--- src/rtl/conv_frame_sequencer.sv ---
// conv_frame_sequencer: walks a 3x3 (KERNEL) sliding window over an image
// frame, one column of taps at a time, feeding conv_controller.
// Upstream pixels arrive on a valid/ready handshake; conv_controller's
// modwait throttles acceptance combinationally.
// Optional feature: define CONV_FRAME_SEQUENCER_ABORT_EN to add an abort input
// that drops an in-flight frame back to IDLE without a frame_done pulse.
module conv_frame_sequencer #(
  parameter int IMG_WIDTH  = 8,
  parameter int IMG_HEIGHT = 8,
  parameter int KERNEL     = 3,
  localparam int CW = (IMG_WIDTH  > 1) ? $clog2(IMG_WIDTH)  : 1,
  localparam int RW = (IMG_HEIGHT > 1) ? $clog2(IMG_HEIGHT) : 1
) (
  input  logic          clk,
  input  logic          n_rst,
  input  logic          frame_start,
  input  logic          pixel_valid,
  output logic          pixel_ready,
  input  logic          modwait,
  output logic          sample_load_en,
  output logic          new_row,
  output logic [CW-1:0] col_idx,
  output logic [RW-1:0] row_idx,
  output logic          busy,
  output logic          frame_done,
  output logic          overrun_err
`ifdef CONV_FRAME_SEQUENCER_ABORT_EN
  ,
  input  logic          abort
`endif
);

  localparam int OUT_ROWS = IMG_HEIGHT - KERNEL + 1;
  localparam int TW       = (KERNEL > 1) ? $clog2(KERNEL) : 1;

  typedef enum logic [1:0] {IDLE, STREAM, DRAIN, DONE} state_t;

  state_t        state_q, state_d;
  logic [TW-1:0] tap_q, tap_d;
  logic [CW-1:0] col_q, col_d;
  logic [RW-1:0] row_q, row_d;
  logic          ovr_q, ovr_d;
  logic          abort_w;
  logic          xfer;
  logic          last_tap, last_col, last_row;

`ifdef CONV_FRAME_SEQUENCER_ABORT_EN
  assign abort_w = abort;
`else
  assign abort_w = 1'b0;
`endif

  assign last_tap = (tap_q == TW'(KERNEL - 1));
  assign last_col = (col_q == CW'(IMG_WIDTH - 1));
  assign last_row = (row_q == RW'(OUT_ROWS - 1));

  assign col_idx     = col_q;
  assign row_idx     = row_q;
  assign overrun_err = ovr_q;

  // State, position counters and sticky overrun flag.
  always_ff @(posedge clk or negedge n_rst) begin
    if (!n_rst) begin
      state_q <= IDLE;
      tap_q   <= '0;
      col_q   <= '0;
      row_q   <= '0;
      ovr_q   <= 1'b0;
    end else begin
      state_q <= state_d;
      tap_q   <= tap_d;
      col_q   <= col_d;
      row_q   <= row_d;
      ovr_q   <= ovr_d;
    end
  end

  // Next-state, counter advance and handshake outputs.
  always_comb begin
    state_d        = state_q;
    tap_d          = tap_q;
    col_d          = col_q;
    row_d          = row_q;
    ovr_d          = ovr_q;
    pixel_ready    = 1'b0;
    sample_load_en = 1'b0;
    new_row        = 1'b0;
    frame_done     = 1'b0;
    xfer           = 1'b0;
    busy           = (state_q != IDLE);

    case (state_q)
      IDLE: begin
        if (frame_start) begin
          state_d = STREAM;
          tap_d   = '0;
          col_d   = '0;
          row_d   = '0;
          ovr_d   = 1'b0;
        end
      end
      STREAM: begin
        // modwait gates acceptance in the same cycle it rises.
        pixel_ready    = !modwait;
        xfer           = pixel_valid && !modwait;
        sample_load_en = xfer;
        new_row        = xfer && (tap_q == '0) && (col_q == '0) && (row_q != '0);
        if (abort_w) begin
          // The handshake still completes, but the frame is dropped.
          state_d = IDLE;
          tap_d   = '0;
          col_d   = '0;
          row_d   = '0;
        end else if (xfer) begin
          if (last_tap && last_col && last_row) begin
            state_d = DRAIN;
            tap_d   = '0;
            col_d   = '0;
            row_d   = '0;
          end else if (last_tap) begin
            tap_d = '0;
            if (last_col) begin
              col_d = '0;
              row_d = row_q + 1'b1;
            end else begin
              col_d = col_q + 1'b1;
            end
          end else begin
            tap_d = tap_q + 1'b1;
          end
        end
      end
      DRAIN: begin
        // Wait for conv_controller to finish the last column.
        if (abort_w)       state_d = IDLE;
        else if (!modwait) state_d = DONE;
      end
      DONE: begin
        frame_done = 1'b1;
        state_d    = IDLE;
      end
      default: state_d = IDLE;
    endcase

    // A start request while a frame is in flight is dropped and flagged.
    if (frame_start && (state_q != IDLE)) ovr_d = 1'b1;
  end

endmodule

--- config.mk ---
export PLATFORM = ihp-sg13g2
export DESIGN_NAME = conv_frame_sequencer
export DESIGN_NICKNAME = d
export VERILOG_FILES = /design/src/rtl/conv_frame_sequencer.sv
export SDC_FILE = /design/constraint.sdc
export NUM_CORES = 1
export LEC_CHECK = 0
export BUFFER_PORTS_ARGS = -buffer_cell sg13g2_buf_2
export CAP_MARGIN = 40
export CORE_AREA = 18 18 81 84
export DETAILED_ROUTE_END_ITERATION = 12
export DIE_AREA = 0 0 99 102
export HOLD_SLACK_MARGIN = 0.05
export PLACE_DENSITY = 0.5
export SLEW_MARGIN = 40
export SYNTH_ARGS = -nofsm -noshare
export SYNTH_HDL_FRONTEND = slang
export SYNTH_SLANG_ARGS = --single-unit
--- constraint.sdc ---
create_clock -name clk -period 2.4 [get_ports clk]
set_clock_uncertainty 0.05 [all_clocks]
set_input_delay 0.48 -clock clk [delete_from_list [all_inputs] [get_ports clk]]
set_output_delay 0.48 -clock clk [all_outputs]
set_load 0.005 [all_outputs]
== Yosys cells after proc, flatten, opt, wreduce, memory -nomap -nowiden ==
Index checks and enable logic that the tools add are counted.

* Flip-flop bits (word level): 11
* Input port bits: 5
* Output and inout bits: 12
* Logic and storage cells: 69

* $add $sub $neg: 3
* Eq/ne operators: 12
* Muxes and demuxes: 28
* Reductions and logical operators: 21

{| class="wikitable"
|+ Operators by type and width
! cell !! number
|-
| $mux W3 || 9
|-
| $mux W2 || 8
|-
| $pmux W3 S2 || 2
|-
| $ne A2 B2 Y1 const B || 4
|-
| $pmux W2 S4 || 1
|-
| $reduce_and A4 Y1 || 2
|-
| $reduce_bool A2 Y1 || 4
|-
| $logic_and A1 B1 Y1 || 7
|-
| $mux W1 || 7
|-
| $add A3 B1 Y3 const B || 2
|-
| $eq A2 B2 Y1 const B || 3
|-
| $eq A3 B3 Y1 const B || 2
|-
| $ne A3 B3 Y1 const B || 2
|-
| $reduce_and A5 Y1 || 1
|-
| $logic_not A2 Y1 || 2
|-
| $pmux W2 S2 || 1
|-
| $logic_not A3 Y1 || 1
|-
| $reduce_and A3 Y1 || 1
|-
| $reduce_bool A3 Y1 || 1
|-
| $add A2 B1 Y2 const B || 1
|-
| $eq A2 B1 Y1 const B || 1
|-
| $reduce_and A2 Y1 || 1
|-
| $logic_not A1 Y1 || 1
|}

== Depth between registers and ports, before layout ==
Gate-level depths: netlist of run 1.

* Depth after elaboration: 6
* Mapped depth: 4
* Gate-level depth less buffers: 4

== Worst setup path before layout of run 1 ==
OpenSTA, ideal clock, no wires.

* Path type: input port to output port
* Start: in pixel_valid
* End: out new_row
* Arrival: 0.829 ns
* Data required time: 1.870 ns
* Slack: 1.041 ns
* Cell stages on the path: 3
* Path buffers: 0
* Cells stage by stage: nor2b_1 nand2_1 nor4_1

* Longest elaborated chain between the ends: 5

{| class="wikitable"
|+ Ends and longest elaborated chain
! item !! line !! RTL
|-
| start, declared || 17 || <nowiki>input logic pixel_valid,</nowiki>
|-
| $logic_and A1 B1 Y1 || 105 || <nowiki>xfer = pixel_valid && !modwait;</nowiki>
|-
| $logic_and A1 B1 Y1 (3 in a row) || 107 || <nowiki>new_row = xfer && (tap_q == '0) && (col_q == '0) && (row_q != '0);</nowiki>
|-
| $mux W1 || 92 || <nowiki>case (state_q)</nowiki>
|-
| end, declared || 21 || <nowiki>output logic new_row,</nowiki>
|}

No other way between the ends.

== Worst setup path after layout of run 1 ==
Ends and elaborated chain as after synthesis.

==> results.sh, run 1 <==
export IMPL_status="finished, final reports clean"
export IMPL_path_class="input pin to output port"
export IMPL_post_cts_setup_buffers=0
export IMPL_ir_drop_v=0.00200
export IMPL_synth_area_sq_um=1100
export IMPL_hold_viol=0
export IMPL_viasPerCell=6.00
export IMPL_ys_ff_latch=11
export IMPL_min_period_ns=1.62
export IMPL_htree_levels=1
export IMPL_synth_nets=75
export IMPL_antenna_found_initial=0
export IMPL_postRouteAntennaNets=0
export IMPL_cp_start_kind="input pin"
export IMPL_yosysWarningCount=1
export IMPL_grt_pass1_vias=608
export IMPL_drc_errors=0
export IMPL_gp_congestion=0.472
export IMPL_die_area_sq_um=10100
export IMPL_rows=17
export IMPL_power_density_nw_per_um2=421
export IMPL_insertion_delay_ns=0.17
export IMPL_numCtsBuffers=3
export IMPL_maxSlewViolCount=0
export IMPL_overflow=0
export IMPL_groute_usage_overall_pct=3.42
export IMPL_leakage_nw=172
export IMPL_slew_headroom_pct=82.8
export IMPL_max_freq_ghz=0.618
export IMPL_cp_required_ns=1.87
export IMPL_tightest_slew_ns=0.430
export IMPL_hold_buffers=0
export IMPL_synth_cells=70
export IMPL_maxCapViolCount=0
export IMPL_worstPathMaxFanout=4
export IMPL_synth_seq_area_share_pct=49.2
export IMPL_coreArea_sq_um=4010
export IMPL_cts_buffer_depth=2
export IMPL_area_growth_pct=18.9
export IMPL_wire_per_inst_um=24.0
export IMPL_drtPass1Iterations=4
export IMPL_num_antenna_cells=0
export IMPL_fanout_violations=0
export IMPL_vias=564
export IMPL_cp_arrival_ns=1.09
export IMPL_clk_pin_slew_ns=0.06
export IMPL_finalCritPeriodShare_pct=67.4
export IMPL_portBuffers=16
export IMPL_cts_sinks=11
export IMPL_cts_resized=0
export IMPL_cp_end_kind="output port"
export IMPL_drt_wl_total_um=2260
export IMPL_num_io_pins=17
export IMPL_fin_nets=100
export IMPL_rsz0062_at_grt="no"
export IMPL_cts_root_buf="buf_2"
export IMPL_die_h_um=102
export IMPL_drive_above_1_share_pct=21.3
export IMPL_taps=0
export IMPL_grt_pass1_wl_um=3690
export IMPL_fin_tns_setup_ns=0
export IMPL_grt_max_degree=9
export IMPL_setup_viol=0
export IMPL_hold_class="flop to flop"
export IMPL_post_synth_cell_area_avg_sq_um=15.7
export IMPL_ys_types=21
export IMPL_cts_tree="done"
export IMPL_dp_final_hpwl_um=1770
export IMPL_initial_core_util_pct=27.3
export IMPL_power_total_mw=0.549
export IMPL_drt_initial_drc_count=51
export IMPL_dieWidth_um=99
flip-flops by register name (all words and copies together), names as in the netlist:
register     cells
col_idx          3
overrun_err      1
row_idx          3
tap_q            2
state_q          2
path summary, 6_finish.rpt:
path,from,endpoint,slack [ns],depth (start not counted)
max in group asynchronous,n_rst,tap_q[1]$_DFFE_PN0P_,1.55,2
min in group asynchronous,n_rst,row_idx[0]$_DFFE_PN0P_,0.47,1
max reg2reg,state_q[0]$_DFFE_PN0P_,row_idx[2]$_DFFE_PN0P_,1.07,5
max,pixel_valid,new_row,0.78,5
min reg2reg,overrun_err$_DFFE_PN0P_,overrun_err$_DFFE_PN0P_,0.26,2
min,overrun_err$_DFFE_PN0P_,overrun_err$_DFFE_PN0P_,0.26,2
critical path: stages:
cell     delay, ns
buf_2         0.06
nor2b_1       0.18
nand2_1       0.08
nor4_1        0.16
buf_2         0.12
stage by stage:
step                      hold slack, ns  std cells  area (sq um)  worst slack [ns]  utilization, %
after floorplan                    0.230         70          1100              1.04               -
after global placement             0.241         90          1270             0.822            31.7
after detailed placement           0.244         90          1270             0.790            31.7
after CTS                          0.261         94          1300             0.786            32.5
after global routing               0.279         94          1300             0.715            32.5
final                              0.260         94          1300             0.782            32.5
final cells by class:
| type | count | area [sq um] |
|---|---|---|
| Clock buffer | 3 | 27.2 |
| Fill cell | 279 | 2710 |
| Multi-Input combinational cell | 54 | 530 |
| Clock inverter | 1 | 5.44 |
| Inverter | 5 | 27.2 |
| Timing Repair Buffer | 20 | 174 |
| Sequential cell | 11 | 539 |
metal layers:
metal	share of wire, %	routed length [um]	vias to the layer above	GRT usage [%]
Metal4	1.1	25	0	0
Metal5	0	0	-	0
Metal1	-	-	305	-
Metal2	54	1210	253	8.13
Metal3	45	1020	6	5.76
power breakdown:
part	switching (mW)	internal [mW]	total, mW
sequential	0.0308	0.309	0.340
combinational	0.0756	0.0685	0.144
clock	0.0385	0.0263	0.0649
cell usage in the layout, fill, tap and decap left out, types with 2 or more instances in the layout:
| cell | n |
|---|---|
| buf_2 | 19 |
| dfrbpq_1 | 11 |
| nand2_1 | 7 |
| inv_1 | 6 |
| o21ai_1 | 6 |
| nor2_1 | 5 |
| nand2b_1 | 5 |
| nor2b_1 | 4 |
| nor4_1 | 4 |
| a21o_1 | 4 |
| buf_1 | 4 |
| a22oi_1 | 3 |
| or2_1 | 2 |
| nand3_1 | 2 |
| and4_1 | 2 |
| nor3_1 | 2 |
| a21oi_1 | 2 |
kinds of logic (layout without fill, tap and decap cells):
group | Yosys count | in the layout | synth area share (%)
flops | 11 | 11 | 49.2
buf+inv | 5 | 29 | 2.48
mux | 1 | 1 | 1.66
simple gates | 37 | 37 | 31.1
compound gates | 16 | 16 | 15.6
cell usage after synthesis:
library cell	n	share of area (%)
a21oi_1	2	1.7
nor3_1	2	1.7
nand3b_1	1	1.2
a22oi_1	3	3.0
o21ai_1	6	5.0
and2_1	1	0.83
nand4_1	1	0.99
mux2_1	1	1.7
a221oi_1	1	1.3
or2_1	2	1.7
nor2b_1	4	3.3
nand3_1	2	1.7
a21o_1	4	4.6
dfrbpq_1	11	49
nor2_1	5	3.3
nand2b_1	5	4.1
nor4_1	4	4.0
inv_1	5	2.5
and4_1	2	2.6
nor2b_2	1	1.2
nand2_1	7	4.6
No activity file was read; power rests on OpenSTA's default activity.
==> run 2, diff against run 1 <==
==> constraint.sdc (replaced) <==
create_clock -name clk -period 1.7 [get_ports clk]
set_clock_uncertainty 0.05 [all_clocks]
set_input_delay 0.34 -clock clk [delete_from_list [all_inputs] [get_ports clk]]
set_output_delay 0.34 -clock clk [all_outputs]
set_load 0.005 [all_outputs]
==> run 2 against run 1 <==
- largest cell class unchanged
- worst hold slack lost 0.0019 ns
- via count rose by 2.7%
- register-to-register slack worse by 0.65 ns
- sequential power is 42% higher
- combinational power up 42%
==> results.sh, run 2 (synthesized netlist as in run 1, its figures left out) <==
export IMPL_viasPerCell=6.03
export IMPL_dr_wl_metal3_um=1050
export IMPL_die_h_um=102
export IMPL_ir_drop_v=0.00269
export IMPL_rr_startpoint="state_q[0]$_DFFE_PN0P_"
export IMPL_drt_initial_drc_count=24
export IMPL_cp_start_kind="input pin"
export IMPL_clk_pin_slew_ns=0.07
export IMPL_htree_levels=1
export IMPL_initial_core_util_pct=27.3
export IMPL_rsz0062_at_grt="no"
export IMPL_whs_path_depth=2
export IMPL_taps=0
export IMPL_grt_pass1_wl_um=3860
export IMPL_r2r_end="row_idx[2]$_DFFE_PN0P_"
export IMPL_cts_root_buf="buf_2"
export IMPL_cts_tree="done"
export IMPL_max_freq_ghz=0.723
export IMPL_rows=17
export IMPL_tightest_slew_ns=0.369
export IMPL_maxCapViolCount=0
export IMPL_ff2ff_path_depth=5
export IMPL_finalCritPeriodShare_pct=81.4
export IMPL_overflow=0
export IMPL_worstPathMaxFanout=4
export IMPL_leakage_nw=173
export IMPL_groute_usage_overall_pct=3.47
export IMPL_path_class="input pin to output port"
export IMPL_fin_nets=102
export IMPL_area_growth_pct=20.2
export IMPL_cts_resized=0
export IMPL_slew_headroom_pct=85.3
export IMPL_status="finished, final reports clean"
export IMPL_dr_max_layer_used="Metal4"
export IMPL_cts_sinks=11
export IMPL_fanout_violations=0
export IMPL_hold_buffers=0
export IMPL_power_density_nw_per_um2=592
export IMPL_cts_buffer_depth=2
export IMPL_dieWidth_um=99
export IMPL_wl_metal2_um=1150
export IMPL_min_period_ns=1.38
export IMPL_coreArea_sq_um=4010
export IMPL_insertion_delay_ns=0.17
export IMPL_dp_final_hpwl_um=1750
export IMPL_drive_above_1_share_pct=20.8
export IMPL_gp_congestion=0.472
export IMPL_setup_viol=0
export IMPL_drt_wl_total_um=2210
export IMPL_num_antenna_cells=0
export IMPL_layout_common_cells="buf_2, dfrbpq_1, nand2_1"
export IMPL_fin_tns_setup_ns=0
export IMPL_wire_per_inst_um=23.0
export IMPL_cp_end_kind="output port"
export IMPL_final_common_cell="buf_2"
export IMPL_hold_end="overrun_err$_DFFE_PN0P_"
export IMPL_fillers=270
export IMPL_hold_start="overrun_err$_DFFE_PN0P_"
export IMPL_cp_required_ns=1.31
export IMPL_portBuffers=16
export IMPL_numCtsBuffers=3
export IMPL_vias=579
export IMPL_die_area_sq_um=10100
export IMPL_r2r_setup_slack_ns=0.42
export IMPL_num_io_pins=17
export IMPL_maxSlewViolCount=0
export IMPL_drtPass1Iterations=3
export IMPL_grt_max_degree=9
export IMPL_hold_class="flop to flop"
export IMPL_hold_viol=0
export IMPL_dr_wl_metal4_um=9
export IMPL_postRouteAntennaNets=0
export IMPL_cp_arrival_ns=0.99
export IMPL_antenna_found_initial=0
export IMPL_post_cts_setup_buffers=0
export IMPL_holdWs_ns=0.258
export IMPL_drc_errors=0
export IMPL_grt_pass1_vias=643
run 2: how the worst max path moves through the flow:
stage                                start                endpoint  cells past startpoint  slack (ns)
floorplan                          modwait  row_idx[2]$_DFFE_PN0P_                      4        0.57
global placement               pixel_valid                 new_row                      5        0.35
detailed placement             pixel_valid                 new_row                      5        0.35
CTS                 state_q[1]$_DFFE_PN0P_                 new_row                      4        0.33
global route        col_idx[1]$_DFFE_PN0P_                 new_row                      4        0.19
finish                         pixel_valid                 new_row                      5        0.32
run 2: per-layer routing:
| layer | vias up | global-route usage (%) |
|---|---|---|
| Metal1 | 309 | - |
| Metal2 | 266 | 7.95 |
| Metal3 | 4 | 6.09 |
| Metal4 | 0 | 0 |
| Metal5 | - | 0 |
run 2: area by class of cell:
class,instances,area [sq um],area share [%]
inverter,5,27.2,2.07
sequential,11,539,40.9
clock inverter,1,5.44,0.413
multi-input combinational,54,530,40.2
timing repair buffer,22,189,14.3
clock buffer,3,27.2,2.07
run 2: worst max-delay path, stage by stage:
cell and delay (ns):
buf_2 0.07, nor2b_1 0.19, nand2_1 0.08, nor4_1 0.19, buf_2 0.13
run 2: through the flow:
step / cells / cell area (sq um) / power (mW) / utilization, % / setup WS [ns]
after floorplan: 70 / 1100 / 0.596 / - / 0.566
after global placement: 92 / 1280 / 0.697 / 32.0 / 0.346
after detailed placement: 92 / 1280 / 0.694 / 32.0 / 0.349
after CTS: 96 / 1320 / 0.785 / 32.9 / 0.332
after global routing: 96 / 1320 / 0.828 / 32.9 / 0.194
final: 96 / 1320 / 0.780 / 32.9 / 0.317
run 2: power by group:
part	internal, mW	total (mW)	switching [mW]
combinational	0.0999	0.204	0.104
clock	0.0372	0.0942	0.0569
sequential	0.436	0.482	0.0454
